### src/rtl/bcd_field_pkg.sv
// bcd_field_pkg: shared FSM state type, digit width and BCD legality check
// for the bcd_field_reg time-field register and its step datapath.
package bcd_field_pkg;

  localparam int DIGIT_W    = 4;
  localparam int MAX_DIGITS = 8;
  localparam int BCD_MAX_W  = DIGIT_W * MAX_DIGITS;

  typedef enum logic [1:0] {
    ST_IDLE    = 2'd0,
    ST_LOCK    = 2'd1,
    ST_RELEASE = 2'd2
  } state_t;

  // 1 when each of the low 'digits' nibbles holds 0..9
  function automatic logic bcd_valid(
    input logic [BCD_MAX_W-1:0] value,
    input int                   digits
  );
    logic ok;
    ok = 1'b1;
    for (int i = 0; i < MAX_DIGITS; i++) begin
      if (i < digits &&
          value[DIGIT_W*i +: DIGIT_W] > 4'd9)
        ok = 1'b0;
    end
    return ok;
  endfunction

endpackage

### src/rtl/bcd_step.sv
// bcd_step: combinational BCD increment/decrement of one field, wrapping
// MAX_VAL->MIN_VAL (up) or MIN_VAL->MAX_VAL (down); ports val, up, nxt, wrap.
module bcd_step
  import bcd_field_pkg::*;
#(
  parameter int                        DIGITS  = 2,
  parameter logic [DIGIT_W*DIGITS-1:0] MIN_VAL = 'h00,
  parameter logic [DIGIT_W*DIGITS-1:0] MAX_VAL = 'h23
) (
  input  logic [DIGIT_W*DIGITS-1:0] val,
  input  logic                      up,
  output logic [DIGIT_W*DIGITS-1:0] nxt,
  output logic                      wrap
);

  logic               carry;
  logic [DIGIT_W-1:0] d;

  always_comb begin
    nxt   = val;
    wrap  = 1'b0;
    carry = 1'b1;
    d     = '0;
    if (up && val == MAX_VAL) begin
      nxt  = MIN_VAL;
      wrap = 1'b1;
    end else if (!up && val == MIN_VAL) begin
      nxt  = MAX_VAL;
      wrap = 1'b1;
    end else begin
      // ripple carry/borrow digit by digit
      for (int i = 0; i < DIGITS; i++) begin
        d = val[DIGIT_W*i +: DIGIT_W];
        if (carry) begin
          if (up) begin
            carry = (d == 4'd9);
            nxt[DIGIT_W*i +: DIGIT_W] =
              carry ? 4'd0 : d + 4'd1;
          end else begin
            carry = (d == 4'd0);
            nxt[DIGIT_W*i +: DIGIT_W] =
              carry ? 4'd9 : d - 4'd1;
          end
        end
      end
    end
  end

endmodule

### src/rtl/bcd_field_reg.sv
// bcd_field_reg: BCD time field, stepped by UP/DOWN with lockout (CLK,RST,
// UP,DOWN,Modificando,Actualizar,DATA_in -> DATA_out,WRAP_UP/DN,LOAD_ERR,BUSY).
// Optional auto-repeat while a button is held: define BCD_FIELD_REPEAT_EN.
module bcd_field_reg
  import bcd_field_pkg::*;
#(
  parameter int                        DIGITS        = 2,
  parameter logic [DIGIT_W*DIGITS-1:0] MIN_VAL       = 'h00,
  parameter logic [DIGIT_W*DIGITS-1:0] MAX_VAL       = 'h23,
  parameter logic [DIGIT_W*DIGITS-1:0] RST_VAL       = 'h00,
  parameter int                        LOCK_CYCLES   = 1048576,
  parameter int                        REPEAT_CYCLES = 262144
) (
  input  logic                      CLK,
  input  logic                      RST,
  input  logic                      UP,
  input  logic                      DOWN,
  input  logic                      Modificando,
  input  logic                      Actualizar,
  input  logic [DIGIT_W*DIGITS-1:0] DATA_in,
  output logic [DIGIT_W*DIGITS-1:0] DATA_out,
  output logic                      WRAP_UP,
  output logic                      WRAP_DN,
  output logic                      LOAD_ERR,
  output logic                      BUSY
);

  localparam int W    = DIGIT_W * DIGITS;
  localparam int CMAX = (LOCK_CYCLES > REPEAT_CYCLES) ?
                        LOCK_CYCLES : REPEAT_CYCLES;
  localparam int CW   = $clog2(CMAX + 1);
  localparam logic [W-1:0] SPAN = MAX_VAL - MIN_VAL;

  state_t        state;
  logic [CW-1:0] cnt;
  logic [CW-1:0] lim;
  logic          one_btn;
  logic          idle_step;
  logic          lock_end;
  logic          do_step;
  logic          do_load;
  logic          load_ok;
  logic [W-1:0]  din_off;
  logic [W-1:0]  step_val;
  logic          step_wrap;

`ifdef BCD_FIELD_REPEAT_EN
  logic dir;
  logic rep_len;
  logic rep_step;

  assign lim = rep_len ? CW'(REPEAT_CYCLES - 1)
                       : CW'(LOCK_CYCLES - 1);
  // same single button still held at the end of the lockout
  assign rep_step = lock_end && Modificando &&
                    one_btn && (UP == dir);
  assign do_step  = idle_step | rep_step;
`else
  assign lim     = CW'(LOCK_CYCLES - 1);
  assign do_step = idle_step;
`endif

  assign one_btn   = UP ^ DOWN;
  assign idle_step = (state == ST_IDLE) &&
                     Modificando && one_btn;
  assign lock_end  = (state == ST_LOCK) && (cnt == lim);
  assign do_load   = !Modificando && Actualizar;
  assign BUSY      = (state != ST_IDLE);

  // offset compare covers MIN..MAX with one unsigned test
  assign din_off = DATA_in - MIN_VAL;
  assign load_ok = bcd_valid(BCD_MAX_W'(DATA_in), DIGITS) &&
                   (din_off <= SPAN);

  bcd_step #(
    .DIGITS  (DIGITS),
    .MIN_VAL (MIN_VAL),
    .MAX_VAL (MAX_VAL)
  ) u_step (
    .val  (DATA_out),
    .up   (UP),
    .nxt  (step_val),
    .wrap (step_wrap)
  );

  always_ff @(posedge CLK) begin
    if (RST) begin
      state    <= ST_IDLE;
      cnt      <= '0;
      DATA_out <= RST_VAL;
      WRAP_UP  <= 1'b0;
      WRAP_DN  <= 1'b0;
      LOAD_ERR <= 1'b0;
`ifdef BCD_FIELD_REPEAT_EN
      dir      <= 1'b0;
      rep_len  <= 1'b0;
`endif
    end else begin
      WRAP_UP <= do_step && step_wrap && UP;
      WRAP_DN <= do_step && step_wrap && !UP;
      if (do_step) begin
        DATA_out <= step_val;
      end else if (do_load) begin
        DATA_out <= load_ok ? DATA_in : MIN_VAL;
        LOAD_ERR <= !load_ok;
      end
      unique case (state)
        ST_IDLE: begin
          if (idle_step) begin
            state <= ST_LOCK;
            cnt   <= '0;
`ifdef BCD_FIELD_REPEAT_EN
            dir     <= UP;
            rep_len <= 1'b0;
`endif
          end
        end
        ST_LOCK: begin
          if (lock_end) begin
`ifdef BCD_FIELD_REPEAT_EN
            if (rep_step) begin
              cnt     <= '0;
              rep_len <= 1'b1;
            end else if (UP || DOWN) begin
              state <= ST_RELEASE;
            end else begin
              state <= ST_IDLE;
            end
`else
            state <= ST_RELEASE;
`endif
          end else begin
            cnt <= cnt + CW'(1);
          end
        end
        ST_RELEASE: begin
          if (!UP && !DOWN)
            state <= ST_IDLE;
        end
        default: state <= ST_IDLE;
      endcase
    end
  end

endmodule

### config.mk
export PLATFORM = ihp-sg13g2
export DESIGN_NAME = bcd_field_reg
export DESIGN_NICKNAME = d
export VERILOG_FILES = /design/src/rtl/bcd_field_pkg.sv /design/src/rtl/bcd_step.sv /design/src/rtl/bcd_field_reg.sv
export SDC_FILE = /design/constraint.sdc
export NUM_CORES = 1
export LEC_CHECK = 0
export CAP_MARGIN = 40
export CORE_UTILIZATION = 60
export DETAILED_ROUTE_END_ITERATION = 10
export DONT_BUFFER_PORTS = 1
export PLACE_DENSITY = 0.77
export SLEW_MARGIN = 10
export SYNTH_ARGS = -nofsm -noshare
export SYNTH_HDL_FRONTEND = slang
export SYNTH_SLANG_ARGS = --single-unit
### constraint.sdc
create_clock -name CLK -period 1.6 [get_ports CLK]
set_input_delay 0.08 -clock CLK [delete_from_list [all_inputs] [get_ports CLK]]
set_output_delay 0.08 -clock CLK [all_outputs]
set_load 0.1 [all_outputs]
==> results summary, run 1 <==
The flow ran to the end, and the final reports show no timing, DRC or antenna violations. The number of failing hold endpoints at the final stage came to 0. The post-route fraction of the period consumed by the critical path is roughly 93%. The average wire length per cell after detail routing came out at ~22 um. For this run, the top clock speed supported by timing is between 600 and 700 MHz.

The first-pass iteration count of the detailed router is 4. In this run the critical register-to-register path is captured at cnt[8]. The final number of max-transition violations is 0. The number of max-fanout violations in the final report came to 0. The via count of the first global-routing pass is approximately 2000. The sum of net half-perimeters after detailed placement is approximately 5.7 mm. The critical path is of the reg -> reg type. Synthesis inferred 34 register bits. After detailed routing, the number of remaining DRC violations is 0. The total wirelength of the detailed-routed design came out at between 7 and 8 mm. The cell area after technology mapping came out at 0.00400 mm^2. The share of the core filled with cells in the final layout came out at 69.8%.

Setup slack on the worst reg-to-reg path comes out at approximately 0.12 ns. The standard cell core area came out at 0.00644 mm^2. For the finished layout, the period the worst path requires is 1.48 ns.

After detailed routing, the wire length on Metal2 is roughly 3.9 mm. The number of maximum-capacitance violations came out at 0. Power spread over the standard cell area amounts to 422 mW/mm^2. The number of cells produced by synthesis is about 280. The wire length on Metal4 came out at 154 um. Pin placement for this block handled 26 I/O pins. The startpoint identified for the worst hold timing path is DATA_in[1]. The full die area came out at 0.0136 mm^2.

The clock latency reported for the late side of the worst-skew pair came out at 0.23 ns. For the worst setup path, the data arrival time is ~1.6 ns. The largest fanout of any net on the critical path came out at 8.

The buffer levels on the longest clock path is 2. Setup repair after global routing left no endpoint under its margin. The reg-to-reg startpoint is cnt[13]. After synthesis, the netlist uses 33 different library cells.

The layout cell share with drive strength beyond 1 is 4.96%. The die height came out at 117 um. The leakage power came out at 136 nW. The final layout contains 353 nets. For the final database, setup skew stands at 0.00407 ns. The area overhead of the layout relative to synthesis came out at 12.5%.

The sum of Metal3 wire segment lengths after detailed routing is 3.46 mm. The path class of the tightest hold or removal check is in -> reg. The synthesized area divided by synthesized cell count is approximately 14 um^2. After clock tree synthesis, the clock-pin slew on the worst setup and hold paths is 0.04 ns. The total global routing track utilization came out at 7.84%.

The number of DRC markers in iteration 0 came out at 61. The number of tapcells came out at 0. The actual transition at the worst max-transition pin came out at 0.555 ns. The floorplan die width came out at 117 um. STA classifies the critical path startpoint as a flop. The cell chosen for the clock root is sg13g2_buf_4. The weighted congestion at the end of routability-driven global placement is 0.481. The number of instances on the worst hold path is 2. TritonCTS built the clock tree.

The number of H-tree levels is 3. The starting density of the core came out at 62.1%. The filler cells instantiated in the layout total 331. The diode insertion count for antenna repair is 0. The worst reg-to-reg path cell count is 7. The worst setup path is captured at a flop. The number of nets with antenna violations after detailed routing is 0. The wire length of the first global-routing pass is 12.1 mm. The clock buffer count from CTS is 9.

The worst hold path terminates at DATA_out[1]. In this run the post-CTS setup repair buffer count came out at 0. The worst IR drop on VDD is 2190 uV. The tightest hold margin is about 0.012 ns. The floorplan has 21 rows. The final total power is 0.00190 W.

The clock sink count is 34. The number of antenna violations at the first check in global routing is 0. The sequential-to-total area share from yosys stat came out at between 40% and 50%. The required arrival time at the worst endpoint came out at ~1.7 ns. The count of buffers added on input and output ports is 0. The final global-route overflow total came out at 0.

Entering global routing, the biggest net connects 21 pins. The count of vias placed by the detailed router is 2052. Setup total negative slack on the finished layout was measured at 0 ns. For this run, the number of Yosys warnings is 1.

The worst-case headroom to the max-slew limit came out at 77.9%. The detailed-route vias per instance came out at about 6.0. Setup violations remaining at the end of the flow were counted as 0.
[metrics by stage]
step                      instances  instance area [um^2]  setup slack [ns]
after floorplan                 316                  4240           0.00889
after global placement          322                  4260             0.216
after detailed placement        322                  4260             0.157
after CTS                       340                  4470             0.134
after global routing            343                  4500           0.00442
final                           343                  4500             0.116
[worst max-delay path: stages (launching register included)]
cell and delay (ns):
sg13g2_dfrbpq_1 0.24, sg13g2_and4_1 0.21, sg13g2_and4_1 0.24, sg13g2_a21oi_2 0.15, sg13g2_nor2_1 0.13, sg13g2_buf_1 0.20
sg13g2_o21ai_1 0.10, sg13g2_a21oi_1 0.08
[how the worst max path moves through the flow]
stage	end	depth (start not counted)	startpoint	slack [ns]
4_1_cts	cnt[8]	7	cnt[13]	0.13
5_1_grt	cnt[17]	7	cnt[13]	0.004
3_3_place_gp	DATA_out[4]	6	DATA_out[0]	0.22
6_report	cnt[8]	7	cnt[13]	0.12
2_1_floorplan	DATA_out[4]	8	DATA_out[1]	0.009
3_5_place_dp	cnt[8]	7	cnt[13]	0.16
[power by group]
group | total [W] | switching (W) | internal [W]
combinational | 0.000280 | 0.000199 | 0.0000815
clock | 0.000421 | 0.000204 | 0.000217
sequential | 0.00120 | 0.0000196 | 0.00118
[logic make-up (layout without fill, tap and decap cells)]
| kind of cell | after synthesis | count (layout) | synth area share, % |
|---|---|---|---|
| buffers and inverters | 32 | 59 | 5.58 |
| DFF | 34 | 34 | 41.7 |
| other | 1 | 34 | 0.182 |
| xor gates and xnor gates | 5 | 5 | 1.82 |
| AOI/OAI and AO/OA | 76 | 76 | 18.9 |
| muxes | 2 | 2 | 0.908 |
| and+or+nand+nor | 133 | 133 | 31.0 |
[sequential cells by signal, summed over array words and instances (netlist names)]
| name | cells |
|---|---|
| state | 2 |
| WRAP_UP | 1 |
| DATA_out | 8 |
| WRAP_DN | 1 |
| cnt | 21 |
| LOAD_ERR | 1 |
[routing by layer]
layer   vias up  GRT usage [%]  part of all wire [%]
Metal1     1104              -                     -
Metal2      909           19.5                    52
Metal3       37           12.8                    46
Metal4        2              0                   2.0
Metal5        -              0                  0.12
[layout make-up]
| cell class | count | area (um^2) | area share (%) |
|---|---|---|---|
| clock buffer | 9 | 131 | 2.91 |
| clock inverter | 6 | 32.7 | 0.726 |
| inverter | 17 | 92.5 | 2.06 |
| multi-input combinational | 216 | 2100 | 46.7 |
| sequential | 34 | 1670 | 37.0 |
| tie | 34 | 247 | 5.49 |
| timing repair buffer | 27 | 227 | 5.04 |
[synthesized netlist by cell type]
cell,number,share of area (%)
sg13g2_nand4_1,7,1.9
sg13g2_a22oi_1,9,2.4
sg13g2_or4_1,3,1.1
sg13g2_or3_1,1,0.32
sg13g2_and2_1,11,2.5
sg13g2_a21oi_1,24,5.4
sg13g2_and3_1,4,1.3
sg13g2_or2_1,9,2.0
sg13g2_nand3b_1,4,1.3
sg13g2_nor3_1,14,3.2
sg13g2_o21ai_1,33,7.5
sg13g2_a21oi_2,1,0.36
sg13g2_and4_1,2,0.73
sg13g2_nor2_1,37,6.7
sg13g2_nor3_2,1,0.41
sg13g2_tiehi,1,0.18
sg13g2_inv_1,17,2.3
sg13g2_mux2_1,2,0.91
sg13g2_nor4_2,3,1.6
sg13g2_nand2b_1,7,1.6
sg13g2_buf_2,4,0.91
sg13g2_xnor2_1,4,1.5
sg13g2_xor2_1,1,0.36
sg13g2_a221oi_1,6,2.2
sg13g2_buf_4,2,0.73
sg13g2_nand3_1,9,2.0
sg13g2_nand2_1,13,2.4
sg13g2_or2_2,1,0.27
sg13g2_nor2b_1,6,1.4
sg13g2_dfrbpq_1,34,42
sg13g2_a21o_1,3,0.95
sg13g2_buf_1,9,1.6
sg13g2_nor4_1,1,0.27
[cells in the final DEF, fill, tap and decap left out, types with 7 or more instances in the layout]
cell             count
sg13g2_nand2b_1      7
sg13g2_tiehi        34
sg13g2_dfrbpq_1     34
sg13g2_nor2_1       37
sg13g2_buf_1        22
sg13g2_inv_1        23
sg13g2_nand2_1      13
sg13g2_nand4_1       7
sg13g2_and2_1       11
sg13g2_o21ai_1      33
sg13g2_buf_4         9
sg13g2_a22oi_1       9
sg13g2_nand3_1       9
sg13g2_or2_1         9
sg13g2_a21oi_1      24
sg13g2_nor3_1       14
[what timing repair did]
item,4_1_cts,5_1_grt
gates resized for setup,0,0
hold buffers,3,0
hold endpoints to repair,20,0
No activity file was read; power rests on OpenSTA's default activity.
==> inputs of run 2 (changes only) <==
--- a/config.mk
+++ b/config.mk
@@ -13,4 +13,5 @@
 export SLEW_MARGIN = 10
 export SYNTH_ARGS = -nofsm -noshare
 export SYNTH_HDL_FRONTEND = slang
+export SYNTH_HIERARCHICAL = 1
 export SYNTH_SLANG_ARGS = --single-unit
==> run 2 against run 1 <==
Net effect:
- non-clock buffer count increased by 8
- final cell count increased by 5.5%
- total power decreased by 0.33%
- area after synthesis increased by 6.9%
- routed wire length increased by 6.6%
- via count increased by 9.5%
- core utilization increased by 1.3 points
==> results summary, run 2 <==
The run finished with clean final reports. The starting density of the core came out at 64.1% (+2.0 points). The top register by number of flip-flops is cnt.

The largest registers in the layout are cnt: 21 flops, DATA_out: 8 flops, state: 2 flops. The biggest area contributor in the post-synthesis netlist is sg13g2_dfrbpq_1. The sequential-to-total area share from yosys stat came out at 39.0% (-2.7 points). The global-route layer with the greatest usage is Metal2. The weighted congestion at the end of routability-driven global placement came out at 0.490 (+1.9%). The most common cell in the synthesized netlist is sg13g2_a21oi_1. The synthesized area divided by synthesized cell count came out at 14.3 um^2 (+1.2%).

The leakage power came to 134 nW (-1.9%). TritonCTS built the clock tree. The cell area after technology mapping is 0.00427 mm^2 (+6.9%).

The global-route track usage on Metal2 is 18.8% (-0.66 points). The critical path is of the reg -> reg type. The number of resized instances in the post-cts repair step came out at 0 (unchanged). The Yosys warning count came out at 4 (+3). The clock sink count is 34 (unchanged).

The site row count came to 21 (unchanged). The required arrival time at the worst endpoint is 1.69 ns (about the same). The wire length of the first global-routing pass is 13.1 mm (+7.7%). The number of cells produced by synthesis came out at 299 (+5.7%). The sum of net half-perimeters after detailed placement is 5.88 mm (+3.2%).

The final instance area came out at 0.00474 mm^2 (+5.4%). STA classifies the critical path endpoint as a flop. The number of antenna violations at the first check in global routing is 0 (unchanged). The setup TNS is 0 ns (unchanged). The remaining routing DRC violations is 0 (unchanged). Yosys attributes the largest share of cell area to sg13g2_dfrbpq_1 39%, sg13g2_a21oi_1 7.9%, sg13g2_o21ai_1 6.6%.

The flip-flop count of the largest register after layout came out at 21 (unchanged). The maximum clock rate is 690 MHz (+2.4%). The diode insertion count for antenna repair is 0 (unchanged).

The number of I/O pins was 26 (unchanged). The number of H-tree levels came out at 3 (unchanged). The top cell types in the final layout, fill and taps aside, are 37 x sg13g2_a21oi_1, 34 x sg13g2_dfrbpq_1, 34 x sg13g2_tiehi. The average wire length per cell after detail routing is 22.2 um (+1.0%). The routing usage on Metal3 is 14.1% (+1.3 points). The number of tapcells is 0 (unchanged).

The commonest cells after synthesis are 37 x sg13g2_a21oi_1, 34 x sg13g2_dfrbpq_1, 31 x sg13g2_o21ai_1. The detailed-route vias per instance is 6.20 (+3.7%). The net total in the final layout came out at 372 (+5.4%). The total global routing track utilization was 8.09% (+0.25 points). The final global-route overflow total is 0 (unchanged). Walking the worst path, the cells encountered are nand4_1, nor4_2, and4_1, o21ai_1, o21ai_1. The number of max-fanout violations in the final report is 0 (unchanged). The layout cell share with drive strength beyond 1 came out at 4.70% (-0.26 points). The Metal4 demand-to-capacity share in global routing came to 0% (unchanged).

The peak per-stage delay on the critical path is 0.32 ns (+0.08 ns). The clock latency reported for the late side of the worst-skew pair was 0.23 ns (about the same). The cell family contributing the most delay on the critical path is simple AND/OR/NAND/NOR gates.

The number of nets with antenna violations after detailed routing came to 0 (unchanged). The area overhead of the layout relative to synthesis is 10.9%. The count of vias placed by the detailed router was 2246 (+9.5%). The number of maximum-capacitance violations is 0 (unchanged).

The buffers plus inverters on the worst setup path is 0 (-1). The share of the core filled with cells in the final layout is 71.1% (+1.3 points). The top cell type's share of synthesized area is 39.0% (-2.7 points). The root buffer cell chosen for the clock tree is sg13g2_buf_4. The via count of the first global-routing pass is 2236 (+9.4%).

The total of buffers placed on input and output ports came to 0 (unchanged). The count of fill cells added during filler insertion is 351 (+6.0%). The final number of max-transition violations was 0 (unchanged). The largest fanout of any net on the critical path came out at 8 (unchanged).

The register bit count reported by yosys was 34 (unchanged). The clock transition at the registers of the reported paths came out at 0.04 ns (about the same). The pin count of the biggest net entering global routing is 23 (+9.5%). The full die area is 0.0143 mm^2 (+4.8%).

The actual transition at the worst max-transition pin is 0.459 ns (-0.0961 ns). The number of failing hold endpoints at the final stage came out at 0 (unchanged). The buffer levels on the longest clock path is 2 (unchanged). The clock buffer count from CTS came to 9 (unchanged). The arrival time of the worst setup path came out at 1.53 ns (-0.05 ns). The distinct cell type count after synthesis came out at 35 (+6.1%). The standard cell core area came to 0.00667 mm^2 (+3.6%). The number of endpoints failing setup at the final stage is 0 (unchanged). The total wirelength of the detailed-routed design is 8.02 mm (+6.6%). The die height came to 119 um (+2.4%). The area of placed instances came out at 0.00446 mm^2 (+4.6%). For this design, the slowest cell found on the critical path is sg13g2_and4_1. The worst-case headroom to the max-slew limit is 81.7% (+3.8 points). The first-pass iteration count of the detailed router is 4 (unchanged). The most used cell along the critical path is sg13g2_o21ai_1. The floorplan die width came to 119 um (+2.4%). The minimum clock period after layout is 1.45 ns (-0.0351 ns). The number of DRC markers in iteration 0 was 80 (+31%). The worst IR drop on VDD came out at 3900 uV (+78%). The total power per unit cell area came out at 399 mW/mm^2 (-5.4%).

Setup repair after global routing left no endpoint under its margin. The worst setup path is launched from a flop. The post-route fraction of the period consumed by the critical path came out at 90.6% (-2.2 points). The post-CTS repair timing setup buffer count came out at 0 (unchanged).

The worst clock skew on the final layout came out at 0.00356 ns (-0.000509 ns). For this run, the leading register cell type out of synthesis is sg13g2_dfrbpq_1. The tightest min-delay check is of the in -> reg type. The most common cell after layout, fill and taps aside is sg13g2_a21oi_1.
## run 2: cell count changes after synthesis, sizes merged, moves of 4 or more
cell   previous run  this run
a21oi            25        38
and2             11         5
buf              15        20
mux2              2         6
nand2            13        21
nand3             9        14
nor2             37        24
or3               1         5
## run 2: kinds of logic (layout without fill, tap and decap cells)
kind of cell | after synthesis | after routing | share of synthesized area [%]
AO/OA/AOI/OAI | 85 | 85 | 19.4
XOR/XNOR | 7 | 7 | 2.38
buffers and inverters | 34 | 64 | 7.73
flip-flops | 34 | 34 | 39.0
multiplexers | 6 | 6 | 2.55
other | 1 | 34 | 0.170
AND/OR/NAND/NOR | 132 | 132 | 28.8
## run 2: per-stage QoR
stage          hold WS (ns)  instances  total power, W  setup WS (ns)
2_1_floorplan         0.141        332         0.00143          0.155
3_3_place_gp          0.143        338         0.00145          0.250
3_5_place_dp          0.143        338         0.00145          0.199
4_1_cts           0.0000875        359         0.00190          0.175
5_1_grt             0.00142        362         0.00197         0.0552
6_report             0.0110        362         0.00189          0.151
## run 2: worst paths after layout
check	start	endpoint	slack, ns	cells past startpoint
max	cnt[7]	cnt[2]	0.15	5
min	RST	cnt[20]	0.01	2
min reg2reg	cnt[20]	cnt[20]	0.30	1
max reg2reg	cnt[7]	cnt[2]	0.15	5
## run 2: layer usage
layer / up-vias / routed length, um
Metal1: 1178 / -
Metal4: 0 / 216
Metal5: - / 0
Metal2: 1022 / 3840
Metal3: 46 / 3970
## run 2: repair_timing
| item | 4_1_cts | 5_1_grt |
|---|---|---|
| endpoints found under the setup margin | 0 | 0 |
| hold buffers | 6 | 0 |
| hold endpoints to repair | 25 | 0 |
## run 2: cell type report
class / instances / area (um^2) / share of cell area, %
Clock buffer: 9 / 131 / 2.76
Clock inverter: 6 / 32.7 / 0.689
Inverter: 14 / 78.0 / 1.65
Multi-Input combinational cell: 230 / 2270 / 47.9
Sequential cell: 34 / 1670 / 35.1
Tie cell: 34 / 247 / 5.21
Timing Repair Buffer: 35 / 314 / 6.62
## run 2: power breakdown
group,switching [W],internal (W)
logic,0.000176,0.0000834
registers,0.0000252,0.00117
clock network,0.000217,0.000217
total,0.000419,0.00147
## run 2: worst register-to-register path, stage delays in order (launching register included)
cell	delay, ns
sg13g2_dfrbpq_1	0.24
sg13g2_nand4_1	0.24
sg13g2_nor4_2	0.18
sg13g2_and4_1	0.32
sg13g2_o21ai_1	0.20
sg13g2_o21ai_1	0.14
==> inputs of run 3 (changes only) <==
--- a/config.mk
+++ b/config.mk
@@ -6,10 +6,12 @@
 export NUM_CORES = 1
 export LEC_CHECK = 0
 export CAP_MARGIN = 40
+export CORE_ASPECT_RATIO = 1.75
 export CORE_UTILIZATION = 60
 export DETAILED_ROUTE_END_ITERATION = 10
 export DONT_BUFFER_PORTS = 1
 export PLACE_DENSITY = 0.77
+export SETUP_SLACK_MARGIN = 0.15
 export SLEW_MARGIN = 10
 export SYNTH_ARGS = -nofsm -noshare
 export SYNTH_HDL_FRONTEND = slang
==> run 3 against run 2 <==
Net effect:
- highest routed layer is now Metal5
- the flow now finishes with violations (fanout limit)
- global-route usage rose by 0.45 points
- combinational power rose by 7%
- cell area rose by 2.4%
- largest power group unchanged
==> results summary, run 3 (synthesized netlist as in run 2, its figures left out) <==
The average wire length per cell after detail routing came to 23.3 um (+4.9%). The number of DRC markers in iteration 0 is 197 (+150%). The net total in the final layout is 378 (+1.6%). The actual transition at the worst max-transition pin was 0.523 ns (+0.0638 ns). The clock sink count is 34 (unchanged). The area of placed instances came out at 0.00447 mm^2 (+0.28%). The number of endpoints failing setup at the final stage is 0 (unchanged). The total power per unit cell area is 391 mW/mm^2 (-2.1%). The layout cell share with drive strength beyond 1 came out at 5.16% (+0.47 points). The starting density of the core is 61.5% (-2.6 points). The final reports fail on fanout limit. The wire length of the first global-routing pass came to 13.2 mm (+1.3%). The weighted congestion at the end of routability-driven global placement came to 0.439 (-10%). The final number of max-transition violations came out at 0 (unchanged). The worst setup path is launched from a flop. Counting flops per register, the top entry is cnt. The critical setup path kind is reg -> reg. The total global routing track utilization is 8.55% (+0.45 points). The buffer levels on the longest clock path came out at 2 (unchanged). The die height is 147 um (+23%). The critical path goes through nand4_1, nor4_1, nand3_1, mux2_1, a21oi_1. The clock transition at the registers of the reported paths came out at 0.04 ns (about the same).

The total wirelength of the detailed-routed design is 8.56 mm (+6.6%). In the final layout, the registers with the most flip-flops are cnt: 21 flops, DATA_out: 8 flops, state: 2 flops. The final global-route overflow total came out at 0 (unchanged). The diode insertion count for antenna repair is 0 (unchanged).

The first-pass iteration count of the detailed router is 4 (unchanged). The number of H-tree levels is 3 (unchanged). The clock latency reported for the late side of the worst-skew pair came out at 0.22 ns (about the same). The clock buffer count from CTS came to 9 (unchanged). The remaining routing DRC violations was 0 (unchanged). The pin count of the biggest net entering global routing came to 25 (+8.7%). The number of failing hold endpoints at the final stage is 0 (unchanged). The worst IR drop on VDD came to 2960 uV (-24%). The flip-flop count of the largest register after layout came to 21 (unchanged). The cell chosen for the clock root is sg13g2_buf_4.

The detailed-route vias per instance is 6.53 (+5.2%). The post-route fraction of the period consumed by the critical path was 84.3% (-6.3 points). The number of nets with antenna violations after detailed routing is 0 (unchanged). The number of tapcells is 0 (unchanged). The site row count is 29 (+38%). The number of antenna violations at the first check in global routing came out at 0 (unchanged).

The final setup slack of the worst path is 0.251 ns (+0.101 ns). The worst setup path is captured at a flop. The maximum clock rate came out at 741 MHz (+7.5%). The required arrival time at the worst endpoint was 1.69 ns (about the same). The setup TNS is 0 ns (unchanged). The standard cell core area is 0.00695 mm^2 (+4.2%).

The leakage power is 145 nW (+8.1%). Setup repair after global routing left no endpoint under its margin. The TritonCTS clock tree is built. The number of max-fanout violations in the final report came out at 1 (+1). The floorplan die width is 98.8 um (-17%). The minimum clock period after layout is 1.35 ns (-0.101 ns). The worst-case headroom to the max-slew limit came out at 79.2% (-2.5 points). The final instance area is 0.00485 mm^2 (+2.4%). The count of vias placed by the detailed router came out at 2402 (+6.9%). The largest individual stage delay along the critical path comes from the cell sg13g2_nand4_1. The total of buffers placed on input and output ports came out at 0 (unchanged). The area overhead of the layout relative to synthesis is 13.5%. Leaving out fill and tap cells, the most frequent cells in the layout are 37 x sg13g2_a21oi_1, 34 x sg13g2_dfrbpq_1, 34 x sg13g2_tiehi. The count of fill cells added during filler insertion was 378 (+7.7%).

The setup slack at placement was 0.167 ns (-0.0328 ns). The number of maximum-capacitance violations came out at 0 (unchanged). The flow ran to the end, but the final reports show violations. The worst hold path belongs to the class in -> reg. The arrival time of the worst setup path was 1.44 ns (-0.09 ns). Leaving out fill and tap cells, the most frequent cell in the layout is sg13g2_a21oi_1. The number of I/O pins came to 26 (unchanged). The worst clock skew on the final layout was 0.00383 ns (+0.000264 ns). The largest fanout of any net on the critical path came out at 5 (-3).

The final total power came out at 0.00190 W (+0.26%). The via count of the first global-routing pass came out at 2076 (-7.2%). The full die area came to 0.0145 mm^2 (+1.6%). The sum of net half-perimeters after detailed placement came out at 6.39 mm (+8.8%). The peak per-stage delay on the critical path is 0.34 ns (+0.02 ns).
==> run 3: worst max-delay path: cells and delay by family, from the launching register on <==
family          cells  cell delay (ns)
mux                 1             0.16
compound gates      1             0.05
simple gates        3             0.78
flops               1             0.22
==> run 3: what timing repair did <==
action,CTS,global route
setup buffers,0,2
hold endpoints to repair,25,23
endpoints found under the setup margin,0,13
hold buffers,6,5
resized for setup,0,1
==> run 3: final timing paths <==
| path | startpoint | to | slack [ns] | depth (start not counted) |
|---|---|---|---|---|
| max | cnt[6] | cnt[14] | 0.25 | 5 |
| min | RST | cnt[11] | 0.03 | 3 |
| max reg2reg | cnt[6] | cnt[14] | 0.25 | 5 |
| min reg2reg | cnt[20] | cnt[20] | 0.31 | 1 |
==> run 3: per-stage QoR <==
stage,hold slack (ns),util [%],instances
global route,0.0179,69.9,368
detailed placement,0.142,64.3,340
global placement,0.140,64.3,340
finish,0.0320,69.9,368
floorplan,0.141,-,332
CTS,-0.101,68.1,361
==> run 3: layout make-up <==
class | count | area (um^2) | area share (%)
multi-input cells | 230 | 2280 | 47.0
inverters | 14 | 78.0 | 1.61
clock inverters | 6 | 32.7 | 0.673
clock buffers | 9 | 131 | 2.69
tie cells | 34 | 247 | 5.09
flip-flops and latches | 34 | 1670 | 34.3
repair buffers | 41 | 415 | 8.56
==> run 3: report_power, final <==
part | switching [W] | internal, W
Combinational | 0.000186 | 0.0000906
Clock | 0.000213 | 0.000217
Sequential | 0.0000173 | 0.00117
==> run 3: routing by layer <==
metal | wire [um] | global-route usage [%] | vias to the layer above
Metal5 | 27 | 0 | -
Metal3 | 2750 | 9.41 | 116
Metal2 | 5080 | 26.5 | 1091
Metal1 | - | - | 1193
Metal4 | 701 | 0.0990 | 2
